The PDK used here is ASAP7 with modified .lib files: the timing, capacitance and power values were changed, while the .lef, .gds and wire RC files are unchanged. All results below are for the modified .lib, and differ from what the original PDK gives.

### src/rtl/pps_count_reader.sv
// pps_count_reader: SPI master that reads the 1PPS-latched clock count and turns it into a signed frequency error
// Ports: clk_i/rst_ni clock and async active-low reset; ready_i PPS ready from counter (async);
//   miso_i/sck_o/cs_o SPI master (CPOL=1 CPHA=1, MSB first); count_o last count; error_o count-NOMINAL;
//   valid_o one-clk update strobe; pps_lost_o no ready edge within TIMEOUT; overrun_o ready edge during a read;
//   busy_o read in progress.
module pps_count_reader #(
  parameter int NOMINAL   = 10_000_000,
  parameter int HALF      = 4,
  parameter int SETUP_DLY = 4,
  parameter int TIMEOUT   = 12_000_000
) (
  input  logic        clk_i,
  input  logic        rst_ni,
  input  logic        ready_i,
  input  logic        miso_i,
  output logic        sck_o,
  output logic        cs_o,
  output logic [31:0] count_o,
  output logic [31:0] error_o,
  output logic        valid_o,
  output logic        pps_lost_o,
  output logic        overrun_o,
  output logic        busy_o
);
  localparam logic [2:0] IDLE     = 3'd0;
  localparam logic [2:0] SETUP    = 3'd1;
  localparam logic [2:0] CS_LEAD  = 3'd2;
  localparam logic [2:0] SCK_LOW  = 3'd3;
  localparam logic [2:0] SCK_HIGH = 3'd4;
  localparam logic [2:0] CS_LAG   = 3'd5;
  localparam logic [2:0] DONE     = 3'd6;
  localparam int TW = $clog2((HALF > SETUP_DLY ? HALF : SETUP_DLY) + 1);
  localparam int WW = $clog2(TIMEOUT + 1) < 24 ? 24 : $clog2(TIMEOUT + 1);
  logic [2:0]    sync_q;
  logic          e;
  logic [WW-1:0] wd_q, wd_d;
  logic          pps_lost_q, pps_lost_d;
  logic [2:0]    state_q, state_d;
  logic [TW-1:0] tmr_q, tmr_d;
  logic [4:0]    bit_q, bit_d;
  logic [31:0]   shift_q, shift_d, count_q, error_q;
  logic          valid_q, overrun_q, busy_q, sck_q, cs_q;
  logic          tmr_done, load;
  // sync_q[0..1] form the synchronizer, sync_q[2] is the delayed copy for edge detection
  assign e        = sync_q[1] & ~sync_q[2];
  assign tmr_done = tmr_q == '0;
  assign load     = state_q == CS_LAG && tmr_done;
  assign wd_d     = e ? '0 : (wd_q == WW'(TIMEOUT) ? wd_q : wd_q + 1'b1);
  // An edge after a loss only re-arms; the count it latched spans an unknown interval
  assign pps_lost_d = e ? 1'b0 : (pps_lost_q | (wd_q == WW'(TIMEOUT)));
  always_comb begin
    state_d = state_q;
    bit_d   = bit_q;
    shift_d = shift_q;
    tmr_d   = tmr_done ? tmr_q : tmr_q - 1'b1;
    case (state_q)
      IDLE: if (e && !pps_lost_q) begin
        state_d = SETUP;
        tmr_d   = TW'(SETUP_DLY - 1);
      end
      SETUP: if (tmr_done) begin
        state_d = CS_LEAD;
        tmr_d   = TW'(HALF - 1);
      end
      CS_LEAD: if (tmr_done) begin
        state_d = SCK_LOW;
        tmr_d   = TW'(HALF - 1);
        bit_d   = 5'd31;
      end
      // miso is sampled on the clk where sck is driven back high
      SCK_LOW: if (tmr_done) begin
        state_d = SCK_HIGH;
        tmr_d   = TW'(HALF - 1);
        shift_d = {shift_q[30:0], miso_i};
      end
      SCK_HIGH: if (tmr_done) begin
        state_d = bit_q == 5'd0 ? CS_LAG : SCK_LOW;
        tmr_d   = TW'(HALF - 1);
        bit_d   = bit_q - 1'b1;
      end
      CS_LAG: if (tmr_done) state_d = DONE;
      default: state_d = IDLE;
    endcase
  end
  always_ff @(posedge clk_i or negedge rst_ni) begin
    if (!rst_ni) begin
      sync_q     <= '0;
      wd_q       <= '0;
      pps_lost_q <= 1'b1;
      state_q    <= IDLE;
      tmr_q      <= '0;
      bit_q      <= '0;
      shift_q    <= '0;
      count_q    <= '0;
      error_q    <= '0;
      valid_q    <= 1'b0;
      overrun_q  <= 1'b0;
      busy_q     <= 1'b0;
      sck_q      <= 1'b1;
      cs_q       <= 1'b1;
    end else begin
      sync_q     <= {sync_q[1:0], ready_i};
      wd_q       <= wd_d;
      pps_lost_q <= pps_lost_d;
      state_q    <= state_d;
      tmr_q      <= tmr_d;
      bit_q      <= bit_d;
      shift_q    <= shift_d;
      valid_q    <= load;
      overrun_q  <= e && state_q != IDLE;
      busy_q     <= state_d != IDLE;
      sck_q      <= state_d != SCK_LOW;
      cs_q       <= !(state_d inside {CS_LEAD, SCK_LOW, SCK_HIGH, CS_LAG});
      if (load) begin
        count_q <= shift_q;
        error_q <= shift_q - 32'(NOMINAL);
      end
    end
  end
  assign sck_o      = sck_q;
  assign cs_o       = cs_q;
  assign count_o    = count_q;
  assign error_o    = error_q;
  assign valid_o    = valid_q;
  assign pps_lost_o = pps_lost_q;
  assign overrun_o  = overrun_q;
  assign busy_o     = busy_q;
endmodule
### config.mk
export PLATFORM = asap7
export DESIGN_NAME = pps_count_reader
export DESIGN_NICKNAME = d
export VERILOG_FILES = /design/src/rtl/pps_count_reader.sv
export SDC_FILE = /design/constraint.sdc
export NUM_CORES = 1
export LEC_CHECK = 0
export BUFFER_PORTS_ARGS = -buffer_cell BUFx2_ASAP7_75t_R
export CAP_MARGIN = 15
export CELL_PAD_IN_SITES_DETAIL_PLACEMENT = 0
export CELL_PAD_IN_SITES_GLOBAL_PLACEMENT = 1
export CORE_AREA = 1 1 19 19.2
export CORNER = TC
export DETAILED_ROUTE_END_ITERATION = 10
export DIE_AREA = 0 0 20 20.2
export PLACE_DENSITY = 0.63
export SLEW_MARGIN = 20
export SYNTH_ARGS = -nofsm -noshare
export SYNTH_HDL_FRONTEND = slang
export SYNTH_SLANG_ARGS = --single-unit
export TC_NLDM_LIB_FILES = /design/modified/asap7sc7p5t_AO_RVT_TT_nldm_211120.lib /design/modified/asap7sc7p5t_INVBUF_RVT_TT_nldm_220122.lib /design/modified/asap7sc7p5t_OA_RVT_TT_nldm_211120.lib /design/modified/asap7sc7p5t_SIMPLE_RVT_TT_nldm_211120.lib /design/modified/asap7sc7p5t_SEQ_RVT_TT_nldm_220123.lib
### constraint.sdc
# times in ps, capacitances in fF
create_clock -name clk_i -period 610 [get_ports clk_i]
set_input_delay 61 -clock clk_i [delete_from_list [all_inputs] [get_ports clk_i]]
set_output_delay 61 -clock clk_i [all_outputs]
set_load 2 [all_outputs]
### asap7_excerpts/config.mk
# From asap7/config.mk (excerpt)
# The design's config.mk overrides what is set with ?=.
export DONT_USE_CELLS          = *x1p*_ASAP7* *xp*_ASAP7*
export DONT_USE_CELLS          += SDF* ICG*
export IO_PLACER_H             ?= M4
export IO_PLACER_V             ?= M5
export PLACE_DENSITY ?= 0.60
export MIN_ROUTING_LAYER       ?= M2
export MIN_CLK_ROUTING_LAYER   ?= M4
export MAX_ROUTING_LAYER       ?= M7
### asap7_excerpts/tech.lef
# From asap7/lef/asap7_tech_1x_201209.lef (excerpt)
LAYER M1
  TYPE ROUTING ;
  DIRECTION VERTICAL ;
  PITCH 0.036 ;
  WIDTH 0.018 ;
END M1
LAYER M2
  TYPE ROUTING ;
  DIRECTION HORIZONTAL ;
  WIDTH 0.018 ;
  PITCH 0.045 0.036 ;
END M2
LAYER M3
  TYPE ROUTING ;
  DIRECTION VERTICAL ;
  PITCH 0.036 ;
  WIDTH 0.018 ;
END M3
LAYER M4
  TYPE ROUTING ;
  DIRECTION HORIZONTAL ;
  PITCH 0.048 ;
  WIDTH 0.024 ;
END M4
LAYER M5
  TYPE ROUTING ;
  DIRECTION VERTICAL ;
  PITCH 0.048 ;
  WIDTH 0.024 ;
END M5
LAYER M6
  TYPE ROUTING ;
  DIRECTION HORIZONTAL ;
  PITCH 0.064 ;
  WIDTH 0.032 ;
END M6
LAYER M7
  TYPE ROUTING ;
  DIRECTION VERTICAL ;
  PITCH 0.064 ;
  WIDTH 0.032 ;
  TYPE ROUTING ;
  DIRECTION VERTICAL ;
END M7
# From asap7/lef/asap7sc7p5t_28_R_1x_220121a.lef (excerpt)
SITE asap7sc7p5t
  CLASS CORE ;
  SIZE 0.054 BY 0.270 ;
END asap7sc7p5t
### asap7_excerpts/setRC.tcl
# From asap7/setRC.tcl (excerpt)
# kohm/um and fF/um, for estimates until the routed wires are extracted.
set_layer_rc -layer M2 -resistance 4.62311E-02 -capacitance 1.84542E-01
set_layer_rc -layer M3 -resistance 3.63251E-02 -capacitance 1.53955E-01
set_layer_rc -layer M4 -resistance 2.03083E-02 -capacitance 1.89434E-01
set_layer_rc -layer M5 -resistance 1.93005E-02 -capacitance 1.71593E-01
set_layer_rc -layer M6 -resistance 1.18619E-02 -capacitance 1.76146E-01
set_layer_rc -layer M7 -resistance 1.25311E-02 -capacitance 1.47030E-01
set_wire_rc -signal -resistance 3.23151E-02 -capacitance 1.73323E-01
set_wire_rc -clock -resistance 5.13971E-02 -capacitance 1.44549E-01
### asap7_excerpts/modified/cells.lib
/* modified .lib (not the original values) */
/* Excerpt of the modified library that the flow read. It holds, for a selection of cell families,
   the type with the most instances after synthesis of run 1. Some cells of the worst setup path
   after layout of run 1 are included. Delay tables are given for some arcs of that path, cut to the
   rows and columns near its slews and loads. The other tables are samples, cut to their first index
   points. Units and nominal conditions, the same in each file, are given once. Other cells,
   attributes and tables are omitted. */
/* /design/modified/asap7sc7p5t_AO_RVT_TT_nldm_211120.lib (modified) */
library (asap7sc7p5t_AO_RVT_TT_nldm_211120) {
  delay_model : table_lookup;
  capacitive_load_unit (1,ff);
  leakage_power_unit : "1pW";
  time_unit : "1ps";
  voltage_unit : "1V";
  nom_voltage : 0.7;
  lu_table_template (delay_template_7x7_x1) {
    variable_1 : input_net_transition;
    variable_2 : total_output_net_capacitance;
  }
  cell (AOI21x1_ASAP7_75t_R) {
    area : 0.11664;
    leakage_power () {
      value : 74.9058;
    }
    pin (Y) {
      direction : output;
      function : "(!A1 * !B) + (!A2 * !B)";
      max_capacitance : 23.04;
      timing () {
        related_pin : "A1";
        timing_sense : negative_unate;
        timing_type : combinational;
        cell_rise (delay_template_7x7_x1) {
          index_1 ("5, 10");
          index_2 ("0.36, 0.72");
          values ( \
            "9.45759, 11.2263", \
            "10.9012, 12.6531" \
          );
        }
      }
    }
    pin (A1) {
      direction : input;
      capacitance : 1.4574;
    }
    pin (A2) {
      direction : input;
      capacitance : 1.26191;
    }
    pin (B) {
      direction : input;
      capacitance : 1.48602;
    }
  }
}
/* /design/modified/asap7sc7p5t_INVBUF_RVT_TT_nldm_220122.lib (modified) */
library (asap7sc7p5t_INVBUF_RVT_TT_nldm_211120) {
  lu_table_template (delay_template_7x7_x1) {
    variable_1 : input_net_transition;
    variable_2 : total_output_net_capacitance;
  }
  cell (BUFx2_ASAP7_75t_R) {
    area : 0.0729;
    leakage_power () {
      value : 111.869;
    }
    pin (Y) {
      direction : output;
      function : "A";
      max_capacitance : 92.16;
      timing () {
        related_pin : "A";
        timing_sense : positive_unate;
        timing_type : combinational;
        cell_rise (delay_template_7x7_x1) {
          index_1 ("5, 10, 20");
          index_2 ("1.44, 2.88, 5.76");
          values ( \
            "21.5953, 25.8233, 33.4423", \
            "23.8621, 28.0014, 35.7599", \
            "27.9817, 32.1489, 39.7342" \
          );
        }
      }
    }
    pin (A) {
      direction : input;
      capacitance : 0.614421;
    }
  }
  cell (INVx1_ASAP7_75t_R) {
    area : 0.04374;
    leakage_power () {
      value : 48.6009;
    }
    pin (Y) {
      direction : output;
      function : "!A";
      max_capacitance : 46.08;
      timing () {
        related_pin : "A";
        timing_sense : negative_unate;
        timing_type : combinational;
        cell_rise (delay_template_7x7_x1) {
          index_1 ("5, 10");
          index_2 ("0.72, 1.44");
          values ( \
            "7.04529, 10.0381", \
            "8.87335, 11.8482" \
          );
        }
      }
    }
    pin (A) {
      direction : input;
      capacitance : 0.805906;
    }
  }
}
/* /design/modified/asap7sc7p5t_OA_RVT_TT_nldm_211120.lib (modified) */
library (asap7sc7p5t_OA_RVT_TT_nldm_211120) {
  lu_table_template (delay_template_7x7_x1) {
    variable_1 : input_net_transition;
    variable_2 : total_output_net_capacitance;
  }
  power_lut_template (power_template_7x7_x1) {
    variable_1 : input_transition_time;
    variable_2 : total_output_net_capacitance;
  }
  cell (OA21x2_ASAP7_75t_R) {
    area : 0.10206;
    leakage_power () {
      value : 110.25;
    }
    pin (Y) {
      direction : output;
      function : "(A1 * B) + (A2 * B)";
      max_capacitance : 92.16;
      internal_power () {
        related_pin : "B";
        when : "(!A1 * A2)";
        rise_power (power_template_7x7_x1) {
          index_1 ("5, 10");
          index_2 ("1.44, 2.88");
          values ( \
            "0.187079, 0.196119", \
            "0.183091, 0.191859" \
          );
        }
      }
    }
    pin (A1) {
      direction : input;
      capacitance : 0.63234;
    }
    pin (A2) {
      direction : input;
      capacitance : 0.666776;
    }
    pin (B) {
      direction : input;
      capacitance : 0.652826;
    }
  }
  cell (OAI21x1_ASAP7_75t_R) {
    area : 0.11664;
    pin (Y) {
      direction : output;
      function : "(!A1 * !A2) + (!B)";
      max_capacitance : 46.08;
      timing () {
        related_pin : "A2";
        timing_sense : negative_unate;
        timing_type : combinational;
        cell_rise (delay_template_7x7_x1) {
          index_1 ("40, 80, 160");
          index_2 ("0.72, 1.44");
          values ( \
            "22.0359, 26.5508", \
            "28.4027, 33.9144", \
            "37.1958, 44.744" \
          );
        }
      }
    }
    pin (A1) {
      direction : input;
      capacitance : 1.26814;
    }
    pin (A2) {
      direction : input;
      capacitance : 1.08585;
    }
    pin (B) {
      direction : input;
      capacitance : 1.42579;
    }
  }
}
/* /design/modified/asap7sc7p5t_SIMPLE_RVT_TT_nldm_211120.lib (modified) */
library (asap7sc7p5t_SIMPLE_RVT_TT_nldm_211120) {
  lu_table_template (delay_template_7x7_x1) {
    variable_1 : input_net_transition;
    variable_2 : total_output_net_capacitance;
  }
  power_lut_template (power_template_7x7_x1) {
    variable_1 : input_transition_time;
    variable_2 : total_output_net_capacitance;
  }
  cell (AND3x1_ASAP7_75t_R) {
    area : 0.08748;
    leakage_power () {
      value : 54.4104;
    }
    pin (Y) {
      direction : output;
      function : "(A * B * C)";
      max_capacitance : 46.08;
    }
    pin (A) {
      direction : input;
      capacitance : 0.796169;
    }
    pin (B) {
      direction : input;
      capacitance : 0.74657;
    }
    pin (C) {
      direction : input;
      capacitance : 0.745591;
    }
  }
  cell (AND3x2_ASAP7_75t_R) {
    area : 0.10206;
    pin (Y) {
      direction : output;
      function : "(A * B * C)";
      max_capacitance : 92.16;
      timing () {
        related_pin : "C";
        timing_sense : positive_unate;
        timing_type : combinational;
        cell_rise (delay_template_7x7_x1) {
          index_1 ("20, 40");
          index_2 ("1.44, 2.88");
          values ( \
            "54.0248, 61.329", \
            "59.526, 66.9135" \
          );
        }
      }
    }
    pin (A) {
      direction : input;
      capacitance : 0.797118;
    }
    pin (B) {
      direction : input;
      capacitance : 0.743587;
    }
    pin (C) {
      direction : input;
      capacitance : 0.788554;
    }
  }
  cell (NAND2x1_ASAP7_75t_R) {
    area : 0.08748;
    leakage_power () {
      value : 52.0042;
    }
    pin (Y) {
      direction : output;
      function : "(!A) + (!B)";
      max_capacitance : 46.08;
      timing () {
        related_pin : "A";
        timing_sense : negative_unate;
        timing_type : combinational;
        cell_rise (delay_template_7x7_x1) {
          index_1 ("5, 10, 20");
          index_2 ("0.72, 1.44");
          values ( \
            "17.5373, 22.5468", \
            "20.4363, 25.6103", \
            "26.6187, 31.6951" \
          );
        }
      }
      internal_power () {
        related_pin : "B";
        rise_power (power_template_7x7_x1) {
          index_1 ("5, 10");
          index_2 ("0.72, 1.44");
          values ( \
            "0.234613, 0.243946", \
            "0.225383, 0.232695" \
          );
        }
      }
    }
    pin (A) {
      direction : input;
      capacitance : 1.03969;
    }
    pin (B) {
      direction : input;
      capacitance : 1.03985;
    }
  }
  cell (NOR2x1_ASAP7_75t_R) {
    area : 0.08748;
    leakage_power () {
      value : 75.4978;
    }
    pin (Y) {
      direction : output;
      function : "(!A * !B)";
      max_capacitance : 46.08;
      timing () {
        related_pin : "A";
        timing_sense : negative_unate;
        timing_type : combinational;
        cell_rise (delay_template_7x7_x1) {
          index_1 ("5, 10, 20");
          index_2 ("0.72, 1.44, 2.88");
          values ( \
            "10.0658, 13.1087, 19.1032", \
            "11.6966, 14.7635, 20.7891", \
            "14.2857, 17.6984, 23.7564" \
          );
        }
      }
    }
    pin (A) {
      direction : input;
      capacitance : 1.36185;
    }
    pin (B) {
      direction : input;
      capacitance : 1.38336;
    }
  }
  cell (OR3x1_ASAP7_75t_R) {
    area : 0.08748;
    leakage_power () {
      value : 54.3326;
    }
    pin (Y) {
      direction : output;
      function : "(A) + (B) + (C)";
      max_capacitance : 46.08;
    }
    pin (A) {
      direction : input;
      capacitance : 0.63883;
    }
    pin (B) {
      direction : input;
      capacitance : 0.597307;
    }
    pin (C) {
      direction : input;
      capacitance : 0.597616;
    }
  }
  cell (OR4x2_ASAP7_75t_R) {
    area : 0.11664;
    pin (Y) {
      direction : output;
      function : "(A) + (B) + (C) + (D)";
      max_capacitance : 92.16;
      timing () {
        related_pin : "C";
        timing_sense : positive_unate;
        timing_type : combinational;
        cell_fall (delay_template_7x7_x1) {
          index_1 ("40, 80, 160");
          index_2 ("5.76, 11.52");
          values ( \
            "70.8208, 84.1503", \
            "78.8762, 92.308", \
            "91.0115, 104.787" \
          );
        }
      }
      timing () {
        related_pin : "D";
        timing_sense : positive_unate;
        timing_type : combinational;
        cell_fall (delay_template_7x7_x1) {
          index_1 ("20, 40");
          index_2 ("2.88, 5.76, 11.52");
          values ( \
            "58.8836, 67.124, 80.4279", \
            "62.6295, 70.8425, 84.1862" \
          );
        }
      }
    }
    pin (A) {
      direction : input;
      capacitance : 0.641792;
    }
    pin (B) {
      direction : input;
      capacitance : 0.595703;
    }
    pin (C) {
      direction : input;
      capacitance : 0.59219;
    }
    pin (D) {
      direction : input;
      capacitance : 0.610997;
    }
  }
  cell (OR5x1_ASAP7_75t_R) {
    area : 0.11664;
    pin (Y) {
      direction : output;
      function : "(A) + (B) + (C) + (D) + (E)";
      max_capacitance : 46.08;
      timing () {
        related_pin : "A";
        timing_sense : positive_unate;
        timing_type : combinational;
        cell_fall (delay_template_7x7_x1) {
          index_1 ("20, 40, 80");
          index_2 ("2.88, 5.76");
          values ( \
            "57.1308, 70.3064", \
            "62.9076, 76.2724", \
            "73.3814, 86.7704" \
          );
        }
      }
      timing () {
        related_pin : "D";
        timing_sense : positive_unate;
        timing_type : combinational;
        cell_fall (delay_template_7x7_x1) {
          index_1 ("20, 40");
          index_2 ("1.44, 2.88, 5.76");
          values ( \
            "58.1336, 66.2132, 79.3755", \
            "62.088, 70.1438, 83.3078" \
          );
        }
      }
    }
    pin (A) {
      direction : input;
      capacitance : 0.557994;
    }
    pin (B) {
      direction : input;
      capacitance : 0.50724;
    }
    pin (C) {
      direction : input;
      capacitance : 0.505446;
    }
    pin (D) {
      direction : input;
      capacitance : 0.506127;
    }
    pin (E) {
      direction : input;
      capacitance : 0.54642;
    }
  }
  cell (TIEHIx1_ASAP7_75t_R) {
    area : 0.04374;
    leakage_power () {
      value : 0.508563;
    }
    pin (H) {
      direction : output;
      function : "1";
    }
  }
  cell (XNOR2x2_ASAP7_75t_R) {
    area : 0.16038;
    leakage_power () {
      value : 222.345;
    }
    pin (Y) {
      direction : output;
      function : "(A * B) + (!A * !B)";
      max_capacitance : 92.16;
      timing () {
        related_pin : "A";
        timing_sense : positive_unate;
        timing_type : combinational;
        when : "B";
        cell_rise (delay_template_7x7_x1) {
          index_1 ("5, 10");
          index_2 ("1.44, 2.88");
          values ( \
            "26.366, 30.8157", \
            "27.7562, 32.2053" \
          );
        }
      }
    }
    pin (A) {
      direction : input;
      capacitance : 1.00183;
    }
    pin (B) {
      direction : input;
      capacitance : 0.968558;
    }
  }
}
/* /design/modified/asap7sc7p5t_SEQ_RVT_TT_nldm_220123.lib (modified) */
library (asap7sc7p5t_SEQ_RVT_TT_nldm_220123) {
  lu_table_template (delay_template_7x7) {
    variable_1 : input_net_transition;
    variable_2 : total_output_net_capacitance;
  }
  power_lut_template (passive_power_template_7x1) {
    variable_1 : input_transition_time;
  }
  cell (DFFASRHQNx1_ASAP7_75t_R) {
    area : 0.37908;
    leakage_power () {
      value : 170.247;
    }
    pin (QN) {
      direction : output;
      function : "IQN";
      max_capacitance : 46.08;
      timing () {
        related_pin : "CLK";
        timing_sense : non_unate;
        timing_type : rising_edge;
        cell_fall (delay_template_7x7) {
          index_1 ("20, 40");
          index_2 ("2.88, 5.76");
          values ( \
            "99.7826, 118.318", \
            "107.604, 126.145" \
          );
        }
      }
    }
    pin (CLK) {
      direction : input;
      capacitance : 0.615656;
      internal_power () {
        when : "(!D * !RESETN * !SETN * !QN)";
        rise_power (passive_power_template_7x1) {
          index_1 ("5, 10, 20");
          values ( \
            "0.261674, 0.258826, 0.254043" \
          );
        }
      }
    }
    pin (D) {
      direction : input;
      capacitance : 0.747033;
    }
    pin (RESETN) {
      direction : input;
      capacitance : 0.983921;
    }
    pin (SETN) {
      direction : input;
      capacitance : 1.43567;
    }
    ff (IQN,IQNN) {
      clear : "!SETN";
      clocked_on : "CLK";
      next_state : "!D";
      preset : "!RESETN";
    }
  }
}
(results with the modified .lib)
## Cells and area after synthesis of run 1, for the excerpt's cell types

Cells by type:

| library cell | count | area (sq um) |
|---|---|---|
| DFFASRHQNx1 | 133 | 50.418 |
| INVx1 | 91 | 3.980 |
| NAND2x1 | 64 | 5.599 |
| OA21x2 | 60 | 6.124 |
| AND3x1 | 50 | 4.374 |
| BUFx2 | 49 | 3.572 |
| AOI21x1 | 33 | 3.849 |
| OR3x1 | 21 | 1.837 |
| XNOR2x2 | 17 | 2.726 |
| OAI21x1 | 8 | 0.933 |
| OR5x1 | 5 | 0.583 |
| OR4x2 | 2 | 0.233 |
| AND3x2 | 1 | 0.102 |
| NOR2x1 | 1 | 0.087 |
| TIEHIx1 | 1 | 0.044 |
| other types (17) | 111 | 11.620 |
| all cells | 647 | 96.082 |

## Worst setup path after layout of run 1, arc by arc

Extracted parasitics: loads include the wires, and delays are computed at the effective capacitance, not at the whole load.

| start of the path | value |
|---|---|
| kind | register -> register |
| clock arrival at the launching flip-flop | 116.5 ps |

Arcs:

| library cell | timing arc | edges | wire delay to the input (ps) | input transition (ps) | output load (fF) | cell delay (ps) |
|---|---|---|---|---|---|---|
| DFFASRHQNx1 | CLK to QN | rise to fall | 0.0 | 23.0 | 4.55 | 111.5 |
| OR5x1 | A to Y | fall to fall | 0.3 | 70.7 | 4.72 | 79.2 |
| OR4x2 | C to Y | fall to fall | 0.7 | 52.3 | 5.96 | 73.3 |
| OR4x2 | D to Y | fall to fall | 1.2 | 39.1 | 4.90 | 68.0 |
| OR5x1 | D to Y | fall to fall | 0.5 | 35.1 | 5.57 | 81.3 |
| OAI21x1 | A2 to Y | fall to rise | 0.5 | 57.2 | 0.88 | 25.9 |
| AND3x2 | C to Y | rise to rise | 0.1 | 37.3 | 0.80 | 55.5 |

| at the end point | value |
|---|---|
| arrival | 614.4 ps |
| required time | 696.9 ps |
| path slack | 82.5 ps |

(results with the modified .lib)
==> impl_metrics.yaml, run 1 <==
timing:
  timing_worst_slew_pin_value_ps: 230
  final.setup.worst_slack_ps: 82.5
  maxSlewHeadroom: 0.281
  worst_clock_skew_ps: 9.61
  final-hold-violation-count: 0
  setup_repair_after_global_routing_missed_its_margin: "no"
  setup_tns_ps: 0
  post-route-min-period_ps: 528
  max_freq_mhz: 1900
  period_utilization: 0.865
  setup_violations_final: 0
  report.final.slew_viol_count: 0
synth:
  yosys.area.top_type: "DFFASRHQNx1_ASAP7_75t_R"
  synth_area_per_cell_sq_um: 0.149
  synth.cell_area_sq_um: 96.1
  netlist_instances: 647
  netlist-cell-type-count: 32
  post_synthesis_sequential_area_ratio: 0.525
  yosysTopAreaCellShare: 0.525
  synth.area.top_cells: "DFFASRHQNx1_ASAP7_75t_R, OA21x2_ASAP7_75t_R, NAND2x1_ASAP7_75t_R"
  ys.warnings.count: 1
  synth_seq_cells: 133
detailed_routing:
  vias: 6171
  drt-wirelength-per-cell_um: 1.78
  detailedRoute.firstIterationViolations: 155
  route.detailed.vias_per_inst: 6.19
  first_pass_iters: 3
  postRouteAntennaNets: 0
  route.detailed.drc: 0
  postRouteWirelength_um: 1780
hold_path:
  hold_start: "miso_i"
  whs_path_depth: 4
  hp-class: "in2reg"
  min_delay_worst_endpoint: "shift_q[0]"
layout:
  drive_gt1_frac: 0.314
  syn_to_final_growth_pct: 19.9
  antenna-diode-count: 0
  stdcell_area_sq_um: 115
  design.final.nets: 854
  layout.cells.most_common_list: "DFFASRHQNx1_ASAP7_75t_R, TIEHIx1_ASAP7_75t_R, INVx1_ASAP7_75t_R"
  final.fill_count: 1635
floorplan:
  initial_core_util: 0.296
  die_x_um: 20
  std_cell_rows: 67
  boundaryPins: 74
  core_region_area_sq_um: 324
  floorplan.die_area_sq_um: 404
  die-height_um: 20.2
job:
  max_cap_viol_count: 0
setup_path:
  timing.setup.critical_path_class: "reg2reg"
  crit-reg2reg-capture: "wd_q[23]"
  setup.worst_path.end_class: "flop"
  r2r_start: "wd_q[1]"
  worst-r2r-cell-count: 6
  worst_setup_path_start_kind: "flop"
  rrSetupSlack_ps: 82
  critical_path.max_fanout: 7
  crit_required_ps: 697
  crit_arrival_ps: 614
clock_tree:
  htree_num_levels: 4
  cts_setup_buffers: 0
  cts_tree: "built"
  hold_fix_buffers_at_cts: 10
  tritoncts_num_sinks: 133
  clock_tree.buffer_depth: 2
  worst_skew_pair.late_latency_ps: 119
  ctsRootBufferMaster: "BUFx4_ASAP7_75t_R"
  clock_pin_slew_on_the_worst_setup_and_hold_paths_ps: 23
  numCtsBuffers: 17
placement:
  place.port_buffers: 73
  finalWeightedCongestion: 0.529
  place_worst_setup_slack_ps: 85.6
  dp_hpwl_um: 1230
  postPlaceCellArea_sq_um: 109
power_and_ir_drop:
  design_power_total_mw: 1.24
  p_leak_nw: 51.0
  power.density_mw_per_mm2: 10800
  worst_ir_drop_vdd_mv: 2.37
global_route:
  globalRoute.totalOverflow: 0
  global_route_wire_length_before_repair_um: 2900
  grtUsageTotal: 0.0555
  grt_max_degree: 62
  grt_pass1_vias: 5640
status:
  status: "finished clean"
## registers in the layout, indices dropped and copies added, names as in the netlist, 3 cells and up
register  cells
sync_q        3
count_o      32
bit_q         5
state_q       3
error_o      25
wd_q         24
shift_q      32
tmr_q         3
## cells in the mapped netlist
cell type	number
AND2x2_ASAP7_75t_R	29
AND3x1_ASAP7_75t_R	50
AND3x2_ASAP7_75t_R	1
AND4x1_ASAP7_75t_R	3
AND5x1_ASAP7_75t_R	5
AO211x2_ASAP7_75t_R	1
AO21x1_ASAP7_75t_R	28
AO221x1_ASAP7_75t_R	2
AO32x1_ASAP7_75t_R	1
AOI211x1_ASAP7_75t_R	1
AOI21x1_ASAP7_75t_R	33
AOI221x1_ASAP7_75t_R	1
BUFx2_ASAP7_75t_R	49
BUFx3_ASAP7_75t_R	1
DFFASRHQNx1_ASAP7_75t_R	133
INVx1_ASAP7_75t_R	91
NAND2x1_ASAP7_75t_R	64
NAND3x1_ASAP7_75t_R	4
NOR2x1_ASAP7_75t_R	1
OA211x2_ASAP7_75t_R	9
OA21x2_ASAP7_75t_R	60
OA22x2_ASAP7_75t_R	1
OAI21x1_ASAP7_75t_R	8
OAI22x1_ASAP7_75t_R	1
OR2x2_ASAP7_75t_R	10
OR3x1_ASAP7_75t_R	21
OR4x1_ASAP7_75t_R	8
OR4x2_ASAP7_75t_R	2
OR5x1_ASAP7_75t_R	5
TIEHIx1_ASAP7_75t_R	1
XNOR2x2_ASAP7_75t_R	17
XOR2x2_ASAP7_75t_R	6
## final cells by class
type / instances / area (sq um) / area share
Inverter: 91 / 4.01 / 0.0348
Clock buffer: 19 / 3.60 / 0.0313
Multi-Input combinational cell: 372 / 38.0 / 0.330
Timing Repair Buffer: 102 / 8.05 / 0.0699
Tie cell: 133 / 5.82 / 0.0505
Tap cell: 134 / 3.91 / 0.0339
Clock inverter: 13 / 1.41 / 0.0123
Sequential cell: 133 / 50.4 / 0.438
## cells by family after synthesis
logic type | share of synthesized area
other | 0.000455
DFF | 0.525
xor gates and xnor gates | 0.0384
and+or+nand+nor | 0.193
AOI/OAI and AO/OA | 0.164
buffers and inverters | 0.0795
## stage by stage
stage | cells | utilization | hold slack [ps]
3_3_place_gp | 954 | 0.337 | 67.7
5_1_grt | 997 | 0.355 | 13.2
6_report | 997 | 0.355 | 18.8
3_5_place_dp | 954 | 0.337 | 67.6
4_1_cts | 996 | 0.355 | 1.15
2_1_floorplan | 779 | - | 24.2
## routing by layer
layer	vias up	routed length (um)	global-route usage
M1	2382	-	-
M2	3529	769	0.132
M3	210	877	0.109
M4	50	92	0.0170
M5	0	36	0.0130
M6	0	0	0
M7	-	0	0
## worst max-delay path by stage
stage | startpoint | end
global route | wd_q[1] | wd_q[23]
floorplan | wd_q[0] | wd_q[23]
finish | wd_q[1] | wd_q[23]
CTS | wd_q[1] | wd_q[23]
detailed placement | wd_q[1] | wd_q[23]
global placement | wd_q[1] | wd_q[23]
## power by group
part / leakage (nW) / switching (mW) / total (mW) / internal, mW
registers: 13.7 / 0.113 / 0.498 / 0.385
clock network: 5.72 / 0.142 / 0.233 / 0.0906
logic: 31.6 / 0.288 / 0.509 / 0.221
## critical path, stage by stage (launching register included)
cell,delay (ps)
DFFASRHQNx1_ASAP7_75t_R,112
OR5x1_ASAP7_75t_R,79
OR4x2_ASAP7_75t_R,73
OR4x2_ASAP7_75t_R,68
OR5x1_ASAP7_75t_R,81
OAI21x1_ASAP7_75t_R,26
AND3x2_ASAP7_75t_R,55
Note: power is estimated with default switching activity, not from simulation.
==> run 2: changes to the inputs <==
--- a/config.mk
+++ b/config.mk
@@ -14,6 +14,7 @@
 export DETAILED_ROUTE_END_ITERATION = 10
 export DIE_AREA = 0 0 20 20.2
 export PLACE_DENSITY = 0.63
+export REMOVE_ABC_BUFFERS = 1
 export SLEW_MARGIN = 20
 export SYNTH_ARGS = -nofsm -noshare
 export SYNTH_HDL_FRONTEND = slang
(results with the modified .lib)
==> run 2 against run 1 <==
  * Die area stayed put
  * Via count is 1.2% higher
  * Final cell count is 0.20% higher
  * Clock power hardly changed
  * Critical path depth stayed put
  * Clock skew is 0.87 ps lower
  * Wire length is 5.4% higher
  * Setup slack worse by 10 ps
  * Sequential share of layout area is 0.061 points lower
  * Global-route usage is 0.27 points higher
  * Count of clock-buffer cells in the layout is 2 lower
==> impl_metrics.yaml, run 2 (synthesized netlist as in run 1, its figures left out) <==
timing:
  setup_tns_ps: 0
  setup_repair_after_global_routing_missed_its_margin: "no"
  max_freq_mhz: 1860
  maxSlewHeadroom: 0.239
  worst_clock_skew_ps: 8.74
  report.final.slew_viol_count: 0
  final-hold-violation-count: 0
  period_utilization: 0.882
  setup_violations_final: 0
  timing_worst_slew_pin_value_ps: 243
  post-route-min-period_ps: 538
  final.setup.worst_slack_ps: 72.3
clock_tree:
  ctsRootBufferMaster: "BUFx4_ASAP7_75t_R"
  tritoncts_num_sinks: 133
  hold_fix_buffers_at_cts: 10
  cts_setup_buffers: 0
  numCtsBuffers: 17
  clock_tree.buffer_depth: 2
  htree_num_levels: 4
  cts_tree: "built"
  worst_skew_pair.late_latency_ps: 118
  clock_pin_slew_on_the_worst_setup_and_hold_paths_ps: 23
global_route:
  grt_max_degree: 75
  global_route_wire_length_before_repair_um: 3020
  grtUsageTotal: 0.0582
  grt_pass1_vias: 5966
  globalRoute.totalOverflow: 0
floorplan:
  die_x_um: 20
  std_cell_rows: 67
  die-height_um: 20.2
  boundaryPins: 74
  initial_core_util: 0.296
  core_region_area_sq_um: 324
  floorplan.die_area_sq_um: 404
setup_path:
  worst_setup_path_start_kind: "flop"
  timing.setup.critical_path_class: "reg2reg"
  crit_required_ps: 714
  setup.worst_path.end_class: "flop"
  critical_path.max_fanout: 26
  crit_arrival_ps: 642
placement:
  dpl.cell_count: 957
  finalWeightedCongestion: 0.524
  place.port_buffers: 73
  place_worst_setup_slack_ps: 80.8
  postPlaceCellArea_sq_um: 110
  dp_hpwl_um: 1250
detailed_routing:
  route.detailed.drc: 0
  vias: 6242
  first_pass_iters: 3
  postRouteWirelength_um: 1870
  drt-wirelength-per-cell_um: 1.87
  detailedRoute.firstIterationViolations: 142
  route.detailed.vias_per_inst: 6.25
  postRouteAntennaNets: 0
layout:
  stdcell_area_sq_um: 115
  multi_input_area_sq_um: 38.0
  syn_to_final_growth_pct: 20.1
  final.fill_count: 1642
  non_filler_cells_final: 999
  antenna-diode-count: 0
  layout.cells.most_common_list: "DFFASRHQNx1_ASAP7_75t_R, TIEHIx1_ASAP7_75t_R, INVx1_ASAP7_75t_R"
  drive_gt1_frac: 0.316
  area.sequential_sq_um: 50.4
  design.final.nets: 856
power_and_ir_drop:
  p_leak_nw: 51.5
  power.density_mw_per_mm2: 10800
  worst_ir_drop_vdd_mv: 2.32
  design_power_total_mw: 1.24
hold_path:
  hp-class: "in2reg"
job:
  max_cap_viol_count: 0
status:
  status: "finished clean"
-- run 2: changes by cell type in the layout (fill, tap and decap cells not counted), sizes merged --
cell | previous run | this run
INV | 103 | 105
-- run 2: worst paths after layout --
kind,cells past startpoint,from,slack (ps),end
min in group asynchronous,5,rst_ni,27,pps_lost_o
setup reg to reg,6,tmr_q[0],72,shift_q[5]
max in group asynchronous,5,rst_ni,485,sync_q[0]
hold / removal,4,ready_i,8,sync_q[0]
hold reg to reg,1,sync_q[0],57,sync_q[1]
setup / recovery,6,tmr_q[0],72,shift_q[5]
-- run 2: power by group --
part	switching (mW)	internal, mW	total [mW]
logic	0.298	0.224	0.521
registers	0.108	0.385	0.493
clock network	0.143	0.0869	0.230
total	0.549	0.696	1.24
-- run 2: layer usage --
layer / wire (um) / GRT usage / part of all wire / up-vias
M4: 117 / 0.0199 / 0.063 / 59
M7: 0 / 0 / 0 / -
M5: 43 / 0.0147 / 0.023 / 0
M3: 920 / 0.117 / 0.49 / 219
M6: 0 / 0 / 0 / 0
M1: - / - / - / 2386
M2: 790 / 0.133 / 0.42 / 3578
-- run 2: worst max-delay path: stages (launching register included) --
cell	delay, ps
DFFASRHQNx1_ASAP7_75t_R	114
AND3x1_ASAP7_75t_R	67
NAND2x1_ASAP7_75t_R	62
BUFx3_ASAP7_75t_R	53
INVx1_ASAP7_75t_R	109
AND3x1_ASAP7_75t_R	96
AOI21x1_ASAP7_75t_R	17
-- run 2: stage by stage --
stage	util	hold WS, ps
after floorplan	-	24.2
after global placement	0.338	66.7
after detailed placement	0.338	66.8
after CTS	0.356	2.68
after global routing	0.356	1.56
final	0.356	8.18
-- run 2: cell type report --
cell class | instances | share of cell area
inverter | 91 | 0.0348
clock inverter | 15 | 0.0130
timing repair buffer | 104 | 0.0724
clock buffer | 17 | 0.0292
tie | 133 | 0.0504
multi-input combinational | 372 | 0.329
sequential | 133 | 0.437
tap | 134 | 0.0339
==> run 3: changes to the inputs <==
--- a/config.mk
+++ b/config.mk
@@ -5,7 +5,7 @@
 export SDC_FILE = /design/constraint.sdc
 export NUM_CORES = 1
 export LEC_CHECK = 0
-export BUFFER_PORTS_ARGS = -buffer_cell BUFx2_ASAP7_75t_R
+export BUFFER_PORTS_ARGS = -buffer_cell BUFx4_ASAP7_75t_R
 export CAP_MARGIN = 15
 export CELL_PAD_IN_SITES_DETAIL_PLACEMENT = 0
 export CELL_PAD_IN_SITES_GLOBAL_PLACEMENT = 1
==> constraint.sdc (replaced) <==
# times in ps, capacitances in fF
create_clock -name clk_i -period 650 [get_ports clk_i]
set_input_delay 65 -clock clk_i [delete_from_list [all_inputs] [get_ports clk_i]]
set_output_delay 65 -clock clk_i [all_outputs]
set_load 2 [all_outputs]
(results with the modified .lib)
==> run 3 against run 2 <==
  * Setup slack better by 46 ps
  * Via count is 0.58% lower
  * Sequential share of layout area is 0.34 points lower
  * Combinational power is 5.4% lower
  * Flip-flop and latch count stayed put
  * First-iteration DRC count is 29% higher
  * Wire length is 2.0% lower
  * Hold slack worse by 0.17 ps
  * Maximum frequency is 1.1% higher
  * Clock power is 12% lower
  * Global-route usage is 0.15 points lower
  * Highest routed layer unchanged
==> impl_metrics.yaml, run 3 (synthesized netlist as in run 1, its figures left out) <==
layout:
  design.final.nets: 848
  antenna-diode-count: 0
  layout.cells.most_common_list: "DFFASRHQNx1_ASAP7_75t_R, TIEHIx1_ASAP7_75t_R, INVx1_ASAP7_75t_R"
  drive_gt1_frac: 0.308
  syn_to_final_growth_pct: 21.0
detailed_routing:
  drt-wirelength-per-cell_um: 1.85
  postRouteAntennaNets: 0
  vias: 6206
  route.detailed.vias_per_inst: 6.27
  postRouteWirelength_um: 1840
  route.detailed.drc: 0
  detailedRoute.firstIterationViolations: 183
  first_pass_iters: 4
floorplan:
  die-height_um: 20.2
  std_cell_rows: 67
  floorplan.die_area_sq_um: 404
  boundaryPins: 74
  core_region_area_sq_um: 324
  initial_core_util: 0.296
  die_x_um: 20
power_and_ir_drop:
  power.density_mw_per_mm2: 10100
  p_leak_nw: 53.3
  p_sw_uw: 496
  p_clk_frac: 0.172
  internal_power_uw: 677
  worst_ir_drop_vdd_mv: 2.29
  combPwrFrac: 0.421
  netSwitchingFraction: 0.423
  seq_power_share: 0.407
setup_path:
  worst_setup_path_start_kind: "flop"
  timing.setup.critical_path_class: "reg2reg"
  crit_arrival_ps: 627
  timing.critical_path.max_delay_family: "simple AND/OR/NAND/NOR gates"
  setup.worst_path.end_class: "flop"
  cell_by_cell_listing_of_the_critical_path: "OR5x1 -> OR4x2 -> OR4x2 -> OR5x1 -> OAI21x1 -> AND3x2"
  crit_required_ps: 745
  crit_path_max_incr_delay_ps: 119
  critical_path.max_fanout: 7
  cp_num_buf_inv: 0
  cell_with_the_biggest_individual_delay_on_the_critical_path: "DFFASRHQNx1_ASAP7_75t_R"
timing:
  max_freq_mhz: 1880
  final-hold-violation-count: 0
  period_utilization: 0.819
  setup_tns_ps: 0
  report.final.slew_viol_count: 0
  worst_clock_skew_ps: 8.43
  maxSlewHeadroom: 0.248
  setup_repair_after_global_routing_missed_its_margin: "no"
  setup_violations_final: 0
  timing_worst_slew_pin_value_ps: 241
  post-route-min-period_ps: 532
  timing.hold.ws_ps: 8.01
clock_tree:
  worst_skew_pair.late_latency_ps: 117
  cts_tree: "built"
  clock_pin_slew_on_the_worst_setup_and_hold_paths_ps: 24
  tritoncts_num_sinks: 133
  htree_num_levels: 4
  ctsRootBufferMaster: "BUFx4_ASAP7_75t_R"
  numCtsBuffers: 17
  clock_tree.buffer_depth: 2
global_route:
  globalRoute.totalOverflow: 0
  grt_pass1_vias: 5783
  grtUsageTotal: 0.0567
  grt_max_degree: 56
  global_route_wire_length_before_repair_um: 2960
hold_path:
  hp-class: "in2reg"
placement:
  place.port_buffers: 73
  finalWeightedCongestion: 0.525
  dp_hpwl_um: 1240
job:
  max_cap_viol_count: 0
status:
  status: "finished clean"
run 3: changes by cell type in the layout (fill, tap and decap cells not counted), sizes merged:
cell and change:
BUF -3, CKINVDC -1, INV -5
run 3: final timing paths:
kind                                start          end  slack, ps  cells past startpoint
worst max-delay path              wd_q[0]     wd_q[23]        118                      6
worst min-delay path               miso_i   shift_q[0]          8                      3
worst max register to register    wd_q[0]     wd_q[23]        118                      6
worst min register to register  sync_q[0]    sync_q[1]         65                      1
max in group asynchronous          rst_ni  shift_q[10]        535                      5
min in group asynchronous          rst_ni  error_o[25]         23                      5
run 3: power groups by stage:
| stage | logic, mW | clock network [mW] | registers, mW |
|---|---|---|---|
| floorplan | 0.369 | 0 | 0.473 |
| global placement | 0.496 | 0 | 0.486 |
| detailed placement | 0.497 | 0 | 0.486 |
| CTS | 0.500 | 0.207 | 0.479 |
| global route | 0.522 | 0.215 | 0.487 |
| finish | 0.493 | 0.202 | 0.478 |
run 3: area by class of cell:
type / instances / area (sq um)
Multi-Input combinational cell: 372 / 38.0
Timing Repair Buffer: 96 / 9.65
Tie cell: 133 / 5.82
Clock inverter: 9 / 0.656
Tap cell: 134 / 3.91
Sequential cell: 133 / 50.4
Inverter: 91 / 4.01
Clock buffer: 22 / 3.82
Fill cell: 1607 / 208
run 3: worst min-delay path, delay by kind of cell:
family / cells / cell delay [ps]
buf+inv: 2 / 50
compound gates: 1 / 30
run 3: routing by layer:
layer | up-vias | part of all wire | global-route usage | wire length [um]
M1 | 2369 | - | - | -
M2 | 3577 | 0.44 | 0.136 | 806
M3 | 204 | 0.49 | 0.110 | 893
M4 | 56 | 0.051 | 0.0166 | 94
M5 | 0 | 0.022 | 0.0145 | 40
M6 | 0 | 0 | 0 | 0
M7 | - | 0 | 0 | 0
run 3: repair_timing:
item	CTS	global route
hold endpoints to repair	52	0
setup buffers	0	0
hold buffers	9	0
run 3: stage by stage:
step / cell area (sq um) / instances / setup WS [ps] / utilization / power (mW)
floorplan: 98.2 / 729 / -187 / - / 0.842
global placement: 111 / 950 / 119 / 0.342 / 0.981
detailed placement: 111 / 950 / 115 / 0.342 / 0.983
CTS: 116 / 990 / 120 / 0.358 / 1.19
global route: 116 / 990 / 108 / 0.358 / 1.22
finish: 116 / 990 / 118 / 0.358 / 1.17
